===== src/rtl/vs_pkg.sv =====
// Shared types and width helpers for the video stream switch.
package vs_pkg;

  typedef enum logic {RUN = 1'b0, WAIT = 1'b1} state_e;

  // Number of sideband bits carried next to each pixel (de, h_sync, v_sync).
  localparam int VS_SIDEBAND_W = 3;

  function automatic int cnt_width(input int timeout);
    return ($clog2(timeout) < 1) ? 1 : $clog2(timeout);
  endfunction

  function automatic int pix_lsb(input int ch, input int pix_w);
    return ch * pix_w;
  endfunction

endpackage


===== src/rtl/vstream_mux_reg.sv =====
// N_CH:1 stream mux feeding one output register stage.
module vstream_mux_reg
  import vs_pkg::*;
#(
  parameter int N_CH  = 16,
  parameter int PIX_W = 24,
  parameter int SEL_W = 4
) (
  input  logic                  clk,
  input  logic                  rst,
  input  logic [SEL_W-1:0]      idx,
  input  logic [N_CH*PIX_W-1:0] pixel_in,
  input  logic [N_CH-1:0]       de_in,
  input  logic [N_CH-1:0]       h_sync_in,
  input  logic [N_CH-1:0]       v_sync_in,
  output logic [PIX_W-1:0]      pixel_out,
  output logic                  de_out,
  output logic                  h_sync_out,
  output logic                  v_sync_out
);

  logic [PIX_W-1:0] pixel_d, pixel_q;
  logic             de_d, de_q, hs_d, hs_q, vs_d, vs_q;

  always_comb begin
    pixel_d = '0;
    de_d    = 1'b0;
    hs_d    = 1'b0;
    vs_d    = 1'b0;
    for (int k = 0; k < N_CH; k++) begin
      if (idx == SEL_W'(k)) begin
        pixel_d = pixel_in[pix_lsb(k, PIX_W) +: PIX_W];
        de_d    = de_in[k];
        hs_d    = h_sync_in[k];
        vs_d    = v_sync_in[k];
      end
    end
  end

  always_ff @(posedge clk or posedge rst) begin
    if (rst) begin
      pixel_q <= '0;
      de_q    <= 1'b0;
      hs_q    <= 1'b0;
      vs_q    <= 1'b0;
    end else begin
      pixel_q <= pixel_d;
      de_q    <= de_d;
      hs_q    <= hs_d;
      vs_q    <= vs_d;
    end
  end

  assign pixel_out  = pixel_q;
  assign de_out     = de_q;
  assign h_sync_out = hs_q;
  assign v_sync_out = vs_q;

endmodule


===== src/rtl/vstream_switch.sv =====
// Frame-aligned video stream selector: switches channels on the target's
// v_sync leading edge, or forcibly after TIMEOUT cycles without one.
module vstream_switch
  import vs_pkg::*;
#(
  parameter int   N_CH      = 16,
  parameter int   PIX_W     = 24,
  parameter int   SEL_W     = 4,
  parameter logic VS_ACTIVE = 1'b1,
  parameter int   TIMEOUT   = 1000000
) (
  input  logic                  clk,
  input  logic                  rst,
  input  logic [SEL_W-1:0]      select,
  input  logic [N_CH*PIX_W-1:0] pixel_in,
  input  logic [N_CH-1:0]       de_in,
  input  logic [N_CH-1:0]       h_sync_in,
  input  logic [N_CH-1:0]       v_sync_in,
  output logic [PIX_W-1:0]      pixel_out,
  output logic                  de_out,
  output logic                  h_sync_out,
  output logic                  v_sync_out,
  output logic [SEL_W-1:0]      active_sel,
  output logic                  pending,
  output logic                  switch_done,
  output logic                  switch_timeout
);

  localparam int CNT_W = cnt_width(TIMEOUT);
  localparam int SEL_N = 1 << SEL_W;

  state_e           state_q, state_d;
  logic [SEL_W-1:0] target_q, target_d, active_q, active_d, mux_idx;
  logic             vs_prev_q, vs_prev_d;
  logic [CNT_W-1:0] cnt_q, cnt_d;
  logic [SEL_N-1:0] vs_ext;
  logic             sel_ok, frame_start, done, tmo;

  // Widened so any select/target value indexes without a range check.
  assign vs_ext      = SEL_N'(v_sync_in);
  assign sel_ok      = ({1'b0, select} < (SEL_W+1)'(N_CH));
  assign frame_start = (vs_ext[target_q] == VS_ACTIVE) && (vs_prev_q != VS_ACTIVE);

  always_comb begin
    state_d   = state_q;
    target_d  = target_q;
    vs_prev_d = vs_prev_q;
    cnt_d     = cnt_q;
    active_d  = active_q;
    mux_idx   = active_q;
    done      = 1'b0;
    tmo       = 1'b0;
    case (state_q)
      RUN: begin
        if (sel_ok && select != active_q) begin
          target_d  = select;
          vs_prev_d = vs_ext[select];
          cnt_d     = '0;
          state_d   = WAIT;
        end
      end
      WAIT: begin
        if (select == active_q) begin
          state_d = RUN;
        end else if (sel_ok && select != target_q) begin
          target_d  = select;
          vs_prev_d = vs_ext[select];
          cnt_d     = '0;
        end else if (frame_start) begin
          active_d = target_q;
          mux_idx  = target_q;
          done     = 1'b1;
          state_d  = RUN;
        end else if (cnt_q == CNT_W'(TIMEOUT - 1)) begin
          active_d = target_q;
          mux_idx  = target_q;
          tmo      = 1'b1;
          state_d  = RUN;
        end else begin
          cnt_d     = cnt_q + 1'b1;
          vs_prev_d = vs_ext[target_q];
        end
      end
      default: state_d = RUN;
    endcase
  end

  always_ff @(posedge clk or posedge rst) begin
    if (rst) begin
      state_q   <= RUN;
      target_q  <= '0;
      vs_prev_q <= 1'b0;
      cnt_q     <= '0;
      active_q  <= '0;
    end else begin
      state_q   <= state_d;
      target_q  <= target_d;
      vs_prev_q <= vs_prev_d;
      cnt_q     <= cnt_d;
      active_q  <= active_d;
    end
  end

  vstream_mux_reg #(.N_CH(N_CH), .PIX_W(PIX_W), .SEL_W(SEL_W)) u_mux (
    .clk        (clk),
    .rst        (rst),
    .idx        (mux_idx),
    .pixel_in   (pixel_in),
    .de_in      (de_in),
    .h_sync_in  (h_sync_in),
    .v_sync_in  (v_sync_in),
    .pixel_out  (pixel_out),
    .de_out     (de_out),
    .h_sync_out (h_sync_out),
    .v_sync_out (v_sync_out)
  );

  assign active_sel     = active_q;
  assign pending        = (state_q == WAIT);
  assign switch_done    = done;
  assign switch_timeout = tmo;

endmodule


===== config.mk =====
export PLATFORM = ihp-sg13g2
export DESIGN_NAME = vstream_switch
export DESIGN_NICKNAME = d
export VERILOG_FILES = /design/src/rtl/vs_pkg.sv /design/src/rtl/vstream_mux_reg.sv /design/src/rtl/vstream_switch.sv
export SDC_FILE = /design/constraint.sdc
export NUM_CORES = 1
export LEC_CHECK = 0
export BUFFER_PORTS_ARGS = -buffer_cell sg13g2_buf_4
export CAP_MARGIN = 10
export CORE_AREA = 24 24 348 222
export DETAILED_ROUTE_END_ITERATION = 10
export DIE_AREA = 0 0 372 246
export HOLD_SLACK_MARGIN = 0.12
export PLACE_DENSITY_LB_ADDON = 0.15
export SLEW_MARGIN = 40
export SYNTH_ARGS = -nofsm -noshare
export SYNTH_HDL_FRONTEND = slang
export SYNTH_SLANG_ARGS = --single-unit

===== constraint.sdc =====
create_clock -name clk -period 2.1 [get_ports clk]
set_input_delay 0.105 -clock clk [delete_from_list [all_inputs] [get_ports clk]]
set_output_delay 0.105 -clock clk [all_outputs]
set_load 0.005 [all_outputs]

==> reports/metrics.cfg, run 1 <==
[grt]
grt_pass1_vias = 16600
grt_max_degree = 17
gr-usage-all-layers = 0.165
antenna_found_initial = 0
grt_pass1_wl_um = 160000
grt_remaining_overflow = 0

[cells_and_area]
postLayoutCellArea_um2 = 27600
fin_nets = 2576
drive_gt1_frac = 0.347
n_fill_cell = 3950
fin_cells = 2143
multi_input_area_um2 = 13100
diodes = 0
final_core_util = 0.442
area_delta_synth_final_pct = 47.6
regArea_um2 = 2800

[logic_synthesis]
ys_warn_count = 1
ys_seq_area_frac = 0.149
ys_ff_latch = 57
synth.avg_cell_area_um2 = 12.5
synth_area_um2 = 18700
synth_top_area_share = 0.255
synthFlopType = dfrbpq_1
synth-xor-area-share = 0.0202
synthTopCellsByArea = a22oi_1, dfrbpq_1, nand2_1
muxShareOfSynthArea = 0.0269
synth_comb_area_leader = compound AO/OA/AOI/OAI gates
yosys.area.top_type = a22oi_1
syn_inst = 1501
synth_common_cells = a22oi_1, nand2_1, nand4_1
synthesis.nets = 1939
synth_compound_area_frac = 0.348
synthSimpleGateAreaFrac = 0.299
synth_cell_types = 36
post-synth-top-count-cell = a22oi_1

[clock_network]
cts-root-buf = buf_16
cts-htree-levels = 4
clock_latency_ps = 230
cts_sinks = 57
cts_buffers = 17
cts_tree = done
clk_transition_reported_paths_ps = 30
clockBufferDepth = 2

[timing]
fin_ws_ps = 21.0
max_freq_mhz = 481
drv_fanout = 1
finalHoldViolations = 0
fin_crit_ps = 2080
setup_tns_ps = 0
finalSetupViolCount = 0
slew_headroom = 0.832
fin_worst_skew_ps = 6.86
slew_violations = 0
fin_crit_sh = 0.990
rsz0062_at_grt = yes
tightestPinTransition_ps = 420

[placement]
finalWeightedCongestion = 0.639
dpl_cell_area_um2 = 26000
port_buffers = 471
dp_hpwl_um = 101000
dp_cells = 2073
dp_slack_ps = -105

[setup_path]
r2r_start = target_q[2]
path_class = reg2reg
r2r_cells = 11
crit_required_ps = 2200
cp-end-kind = flip-flop
rrSetupSlack_ps = 20
path_max_fanout = 7
r2r_end = u_mux.pixel_out[11]
startpoint_type = flip-flop
critPathArrivalTime_ps = 2180

[power_and_ir_drop]
p_per_area_nw_per_um2 = 369
p_leak_uw = 2.39
ir_drop_v = 0.0196

[route]
dr_total_vias = 17400
drc = 0
drtIter0Drc = 2299
final_antenna_net_count = 0
wl_per_cell_um = 56.3
wl_um = 121000
via_per_inst = 8.14
dr.pass1.iters = 5

[min_path]
hold_path.class = in2reg
hold_start = pixel_in[158]
holdPathEnd = u_mux.pixel_out[14]
worstHoldPathCells = 4

[status]
status = finished with violations
violations = max-fanout violations

[run]
max-cap-violations = 0

[floorplanning]
initial_core_util = 0.300
die_w_um = 372
rows = 51
tapcell.inserted = 0
die-area_um2 = 91500
io_pins = 472
core_area_um2 = 62500
die_h_um = 246

where the power goes:
group / switching [uW] / internal (uW)
clock network: 538 / 1180
registers: 167 / 2000
logic: 3480 / 2840
total: 4180 / 6010
registers in the layout, indices dropped and copies added, names as in the netlist:
register          flops
target_q              4
cnt_q                20
u_mux.de_out          1
active_sel            4
u_mux.v_sync_out      1
pending               1
vs_prev_q             1
u_mux.pixel_out      24
u_mux.h_sync_out      1
worst max-delay path: stages (launching register included):
cell and delay [ps]:
dfrbpq_2 190, buf_8 90, mux4_1 240, nor2b_2 70
or4_1 180, buf_8 120, a21oi_1 160, or2_2 250
buf_2 140, a22oi_1 100, nand4_1 160, or4_1 240
stage by stage:
step           hold WS (ps)  power, uW
2_1_floorplan           251       5480
3_3_place_gp            329       7960
3_5_place_dp            329       7960
4_1_cts                 125       9740
5_1_grt                 144      10500
6_report                168      10200
cells by family after synthesis:
logic type / count (synthesis)
compound gates: 594
xor+xnor: 26
buf+inv: 238
flops: 57
mux: 20
simple gates: 566
cell usage in the layout (no fill, tap or decap), drive strengths merged, types with 16 or more instances in the layout:
master / instances
a21o: 28
a21oi: 46
a221oi: 33
a22oi: 440
and2: 77
and4: 40
buf: 846
dfrbpq: 57
inv: 29
nand2: 145
nand3: 51
nand4: 94
nor2: 38
nor2b: 18
nor4: 37
o21ai: 47
or4: 16
xor2: 19
how the worst max path moves through the flow:
stage	start	to	slack, ps
after floorplan	target_q[2]	u_mux.de_out	280
after global placement	target_q[3]	u_mux.pixel_out[9]	-80
after detailed placement	target_q[2]	u_mux.v_sync_out	-110
after CTS	target_q[1]	u_mux.pixel_out[6]	1
after global routing	target_q[2]	u_mux.de_out	-30
final	target_q[2]	u_mux.pixel_out[11]	20
timing repair:
item                                    4_1_cts  5_1_grt
hold endpoints to repair                      4        0
gates resized for setup                       9       89
pin swaps                                     6       40
endpoints found under the setup margin       17       29
hold buffers                                  5        0
setup buffers                                 3       40
per-layer routing:
layer	track usage	up-vias	wire length (um)
Metal4	0.0171	292	12300
Metal3	0.287	1782	56000
Metal5	0.0188	-	4900
Metal2	0.341	8124	47400
Metal1	-	7245	-
cell type report:
class	count	area share
multi-input cells	1206	0.475
repair buffers	834	0.389
flip-flops and latches	57	0.101
clock buffers	17	0.0279
inverters	22	0.00434
clock inverters	7	0.00138
Power figures use the tool's default switching activity.
==> run 2, diff against run 1 <==
Settings changed: CORE_AREA 24 24 348 222 to 24 24 268 174, DIE_AREA 0 0 372 246 to 0 0 292 198.
==> run 2 against run 1 <==
Net effect:
- the flow finishes with violations (design-rule violations, max-fanout violations, negative setup slack)
- sequential cell count is the same
- largest power group unchanged
- register-to-register slack lost 330 ps
- worst hold slack got worse by 39 ps
- critical path type unchanged
- worst setup slack worse by 330 ps
==> reports/metrics.cfg, run 2 (synthesis gave the netlist of run 1 again) <==
[timing]
max_freq_mhz = 414
rsz0062_at_grt = yes
fin_crit_ps = 2410
drv_fanout = 1
fin_ws_ps = -313
finalHoldViolations = 0
finalSetupViolCount = 27
fin_crit_sh = 1.15
setup_tns_ps = -4260
hold_slack_ps = 129
slew_violations = 0
fin_worst_skew_ps = 19.5
tightestPinTransition_ps = 624
slew_headroom = 0.751

[route]
wl_metal2_um = 44100
wl_um = 137000
via_per_inst = 9.40
dr.pass1.iters = 11
final_antenna_net_count = 0
drc = 32
wl_per_cell_um = 55.1
metal3_length_um = 47200
metal4_length_um = 32700
dr_total_vias = 23400
drtIter0Drc = 5673

[floorplanning]
die_h_um = 198
core_area_um2 = 35900
rows = 39
initial_core_util = 0.521
io_pins = 472
die_w_um = 292
die-area_um2 = 57800
tapcell.inserted = 0

[clock_network]
cts-root-buf = buf_8
clock_latency_ps = 320
cts_buffers = 17
cts_sinks = 57
clockBufferDepth = 2
cts_tree = done
cts-htree-levels = 4
clk_transition_reported_paths_ps = 30

[status]
status = finished with violations
violations = design-rule violations, max-fanout violations, negative setup slack

[setup_path]
rrSetupSlack_ps = -310
critPathArrivalTime_ps = 2570
r2r_cells = 10
r2r_end = u_mux.pixel_out[4]
startpoint_type = flip-flop
r2r_start = cnt_q[1]
crit_required_ps = 2250
path_max_fanout = 6
cp-endpoint = u_mux.pixel_out[4]
path_class = reg2reg
crit_start = cnt_q[1]
cp-end-kind = flip-flop

[grt]
grt_max_degree = 17
antenna_found_initial = 0
grt_remaining_overflow = 0
gr-usage-all-layers = 0.278
grt_pass1_vias = 19900
grt_pass1_wl_um = 174000

[cells_and_area]
n_fill_cell = 791
layout_common_cells = buf_4, a22oi_1, dlygate4sd3_1, buf_1, nand2_1
area_delta_synth_final_pct = 78.2
regArea_um2 = 2800
final_common_cell = buf_4
diodes = 0
fin_nets = 2924
largest_register_ffs = 24
drive_gt1_frac = 0.297
multi_input_area_um2 = 13200

[placement]
port_buffers = 471
dp_slack_ps = -83.4
dp_hpwl_um = 86200
finalWeightedCongestion = 0.742

[power_and_ir_drop]
clock_power_share = 0.152
p_per_area_nw_per_um2 = 341
combinationalPowerShare = 0.652
intPower_uw = 6470
p_leak_uw = 0.649
p_seq_frac = 0.196
p_sw_frac = 0.431
ir_drop_v = 0.0146
p_switching_uw = 4910

[run]
max-cap-violations = 0

[min_path]
hold_path.class = in2reg

-- run 2: power groups by stage --
stage	combinational, uW	clock, uW	sequential [uW]
finish	7420	1730	2230
global route	7390	1750	2220
CTS	6030	1690	2160
detailed placement	5580	0	2170
global placement	5480	0	2170
floorplan	3410	0	2080
-- run 2: worst min-delay path by stage --
stage          slack [ps]                   to           from  cells after the start
2_1_floorplan         250  u_mux.pixel_out[12]  pixel_in[228]                      2
3_3_place_gp          320            vs_prev_q      vs_prev_q                      1
3_5_place_dp          330            cnt_q[19]      cnt_q[19]                      2
4_1_cts               120     u_mux.h_sync_out  h_sync_in[13]                      4
5_1_grt               130     u_mux.h_sync_out  h_sync_in[13]                      4
6_report              130     u_mux.v_sync_out   v_sync_in[0]                      5
-- run 2: repair_timing --
action / 4_1_cts / 5_1_grt
hold endpoints to repair: 30 / 4
pin swaps: 1 / 65
setup buffers: 0 / 53
setup endpoints to repair: 25 / 32
gates cloned: 0 / 0
resized for setup: 6 / 140
hold buffers: 337 / 5
-- run 2: final cells by class --
type / instances / area share
repair buffers: 1182 / 0.494
clock inverters: 7 / 0.00114
flip-flops and latches: 57 / 0.0840
inverters: 22 / 0.00359
multi-input cells: 1206 / 0.395
clock buffers: 17 / 0.0225
-- run 2: worst max-delay path: stages, from the launching register on --
cell      delay (ps)
dfrbpq_2         210
nand3_1          200
or4_1            350
o21ai_1          220
buf_4            190
nor4_2            60
or2_2            220
buf_8            120
a221oi_1         310
nor2b_2          200
nand4_1          140
-- run 2: stage by stage --
stage | instance area, um^2 | util | std cells | power [uW]
global placement | 25900 | 0.720 | 2072 | 7650
CTS | 32200 | 0.896 | 2433 | 9890
floorplan | 18700 | - | 1501 | 5480
detailed placement | 25900 | 0.720 | 2072 | 7740
finish | 33300 | 0.928 | 2491 | 11400
global route | 33300 | 0.928 | 2491 | 11400
-- run 2: layer usage --
layer,track usage,part of all wire,up-vias
Metal1,-,-,7940
Metal2,0.555,0.32,9584
Metal3,0.407,0.34,4122
Metal4,0.142,0.24,1779
Metal5,0.0351,0.097,-
==> run 3, diff against run 2 <==
Settings changed: SKIP_CTS_REPAIR_TIMING set to 1.
==> run 3 against run 2 <==
Net effect:
- the flow still finishes with violations (design-rule violations, max-fanout violations, negative setup slack)
- die area is the same
- register-to-register slack better by 130 ps
- core utilization is 4.0 points lower
- worst hold slack got worse by 19 ps
- sequential cell count did not move
==> reports/metrics.cfg, run 3 (synthesis gave the netlist of run 1 again) <==
[grt]
grt_max_degree = 17
grt_pass1_vias = 16800
gr-usage-all-layers = 0.225
grt_pass1_wl_um = 142000
antenna_found_initial = 1
grt_remaining_overflow = 0

[min_path]
worstHoldPathCells = 4
hold_path.class = in2reg
holdPathEnd = u_mux.h_sync_out
hold_start = h_sync_in[1]

[power_and_ir_drop]
p_switching_uw = 4570
p_total_uw = 10800
intPower_uw = 6220
p_seq_frac = 0.204
p_sw_frac = 0.424
clock_power_share = 0.161
p_leak_uw = 0.668
ir_drop_v = 0.0165
p_per_area_nw_per_um2 = 338
combinationalPowerShare = 0.635

[floorplanning]
core_area_um2 = 35900
rows = 39
die_h_um = 198
initial_core_util = 0.521
die_w_um = 292
die-area_um2 = 57800
tapcell.inserted = 0
io_pins = 472

[cells_and_area]
final_common_cell = buf_4
fin_nets = 2848
fin_cells = 2415
final_core_util = 0.887
largest_register_ffs = 24
drive_gt1_frac = 0.285
layout_common_cells = buf_4, a22oi_1, dlygate4sd3_1, buf_1, nand2_1
diodes = 0
area_delta_synth_final_pct = 70.4

[timing]
slew_violations = 0
fin_crit_ps = 2280
fin_ws_ps = -179
max_freq_mhz = 439
slew_headroom = 0.760
fin_worst_skew_ps = 18.4
drv_fanout = 1
finalSetupViolCount = 21
fin_crit_sh = 1.09
setup_tns_ps = -1690
finalHoldViolations = 0
rsz0062_at_grt = yes
hold_slack_ps = 111
tightestPinTransition_ps = 601

[setup_path]
path_max_fanout = 7
r2r_end = u_mux.pixel_out[15]
slowest_stage = a221oi_1
cp-end-kind = flip-flop
critical_path_buf_inv_count = 3
crit_required_ps = 2280
critPathArrivalTime_ps = 2450
r2r_start = target_q[2]
startpoint_type = flip-flop
rrSetupSlack_ps = -180
cpMostUsedCell = buf_2
cp_top_family = simple AND/OR/NAND/NOR gates
path_cells = buf_2 > xnor2_1 > and3_2 > buf_1 > a21oi_2 > a21o_1 > buf_2 > a221oi_1 > nand4_1 > or4_1
r2r_cells = 10
max_stage_delay_ps = 290
path_class = reg2reg

[clock_network]
cts_sinks = 57
clock_latency_ps = 320
cts_buffers = 17
cts_tree = done
clk_transition_reported_paths_ps = 30
clockBufferDepth = 2
cts-root-buf = buf_8
cts-htree-levels = 4

[run]
max-cap-violations = 0

[placement]
dp_hpwl_um = 86200
dp_cells = 2072
finalWeightedCongestion = 0.742
port_buffers = 471

[status]
violations = design-rule violations, max-fanout violations, negative setup slack
status = finished with violations

[route]
drc = 5
wl_um = 128000
dr_total_vias = 22100
final_antenna_net_count = 0
via_per_inst = 9.13
dr.pass1.iters = 11
wl_per_cell_um = 53.0
drtIter0Drc = 5009

-- run 3: per-layer routing --
layer,track usage,share of wire,up-vias,wire [um]
Metal5,0.0353,0.088,-,11300
Metal4,0.0467,0.22,1447,28400
Metal3,0.385,0.36,3683,46000
Metal2,0.437,0.33,9138,42400
Metal1,-,-,7783,-
-- run 3: layout make-up --
type	count	area (um^2)
clock inverter	7	38.1
timing repair buffer	1106	15100
inverter	22	120
multi-input combinational	1206	13100
clock buffer	17	749
sequential	57	2800
fill	1076	4050
-- run 3: power groups by stage --
stage / combinational [uW] / clock [uW] / sequential [uW]
after detailed placement: 5580 / 0 / 2170
after CTS: 5620 / 1690 / 2160
after global placement: 5480 / 0 / 2170
after global routing: 6900 / 1740 / 2200
after floorplan: 3410 / 0 / 2080
final: 6860 / 1730 / 2200
-- run 3: per-stage QoR --
step                area [um^2]  worst slack (ps)
global placement          25900             -34.0
floorplan                 18700               279
CTS                       26700              -139
detailed placement        25900             -83.4
finish                    31900              -179
global route              31900              -210
-- run 3: tightest hold or removal path: cells and delay by family --
family | cells | cell delay, ps
AOI/OAI and AO/OA | 1 | 60
buffers and inverters | 1 | 80
and+or+nand+nor | 2 | 120
-- run 3: worst max-delay path by stage --
stage / start / to / slack [ps] / depth (start not counted)
CTS: target_q[2] / u_mux.pixel_out[7] / -140 / 11
global placement: target_q[2] / u_mux.pixel_out[3] / -30 / 11
detailed placement: target_q[2] / u_mux.pixel_out[3] / -80 / 11
finish: target_q[2] / u_mux.pixel_out[15] / -180 / 10
global route: cnt_q[2] / u_mux.pixel_out[19] / -210 / 11
floorplan: target_q[2] / u_mux.de_out / 280 / 12
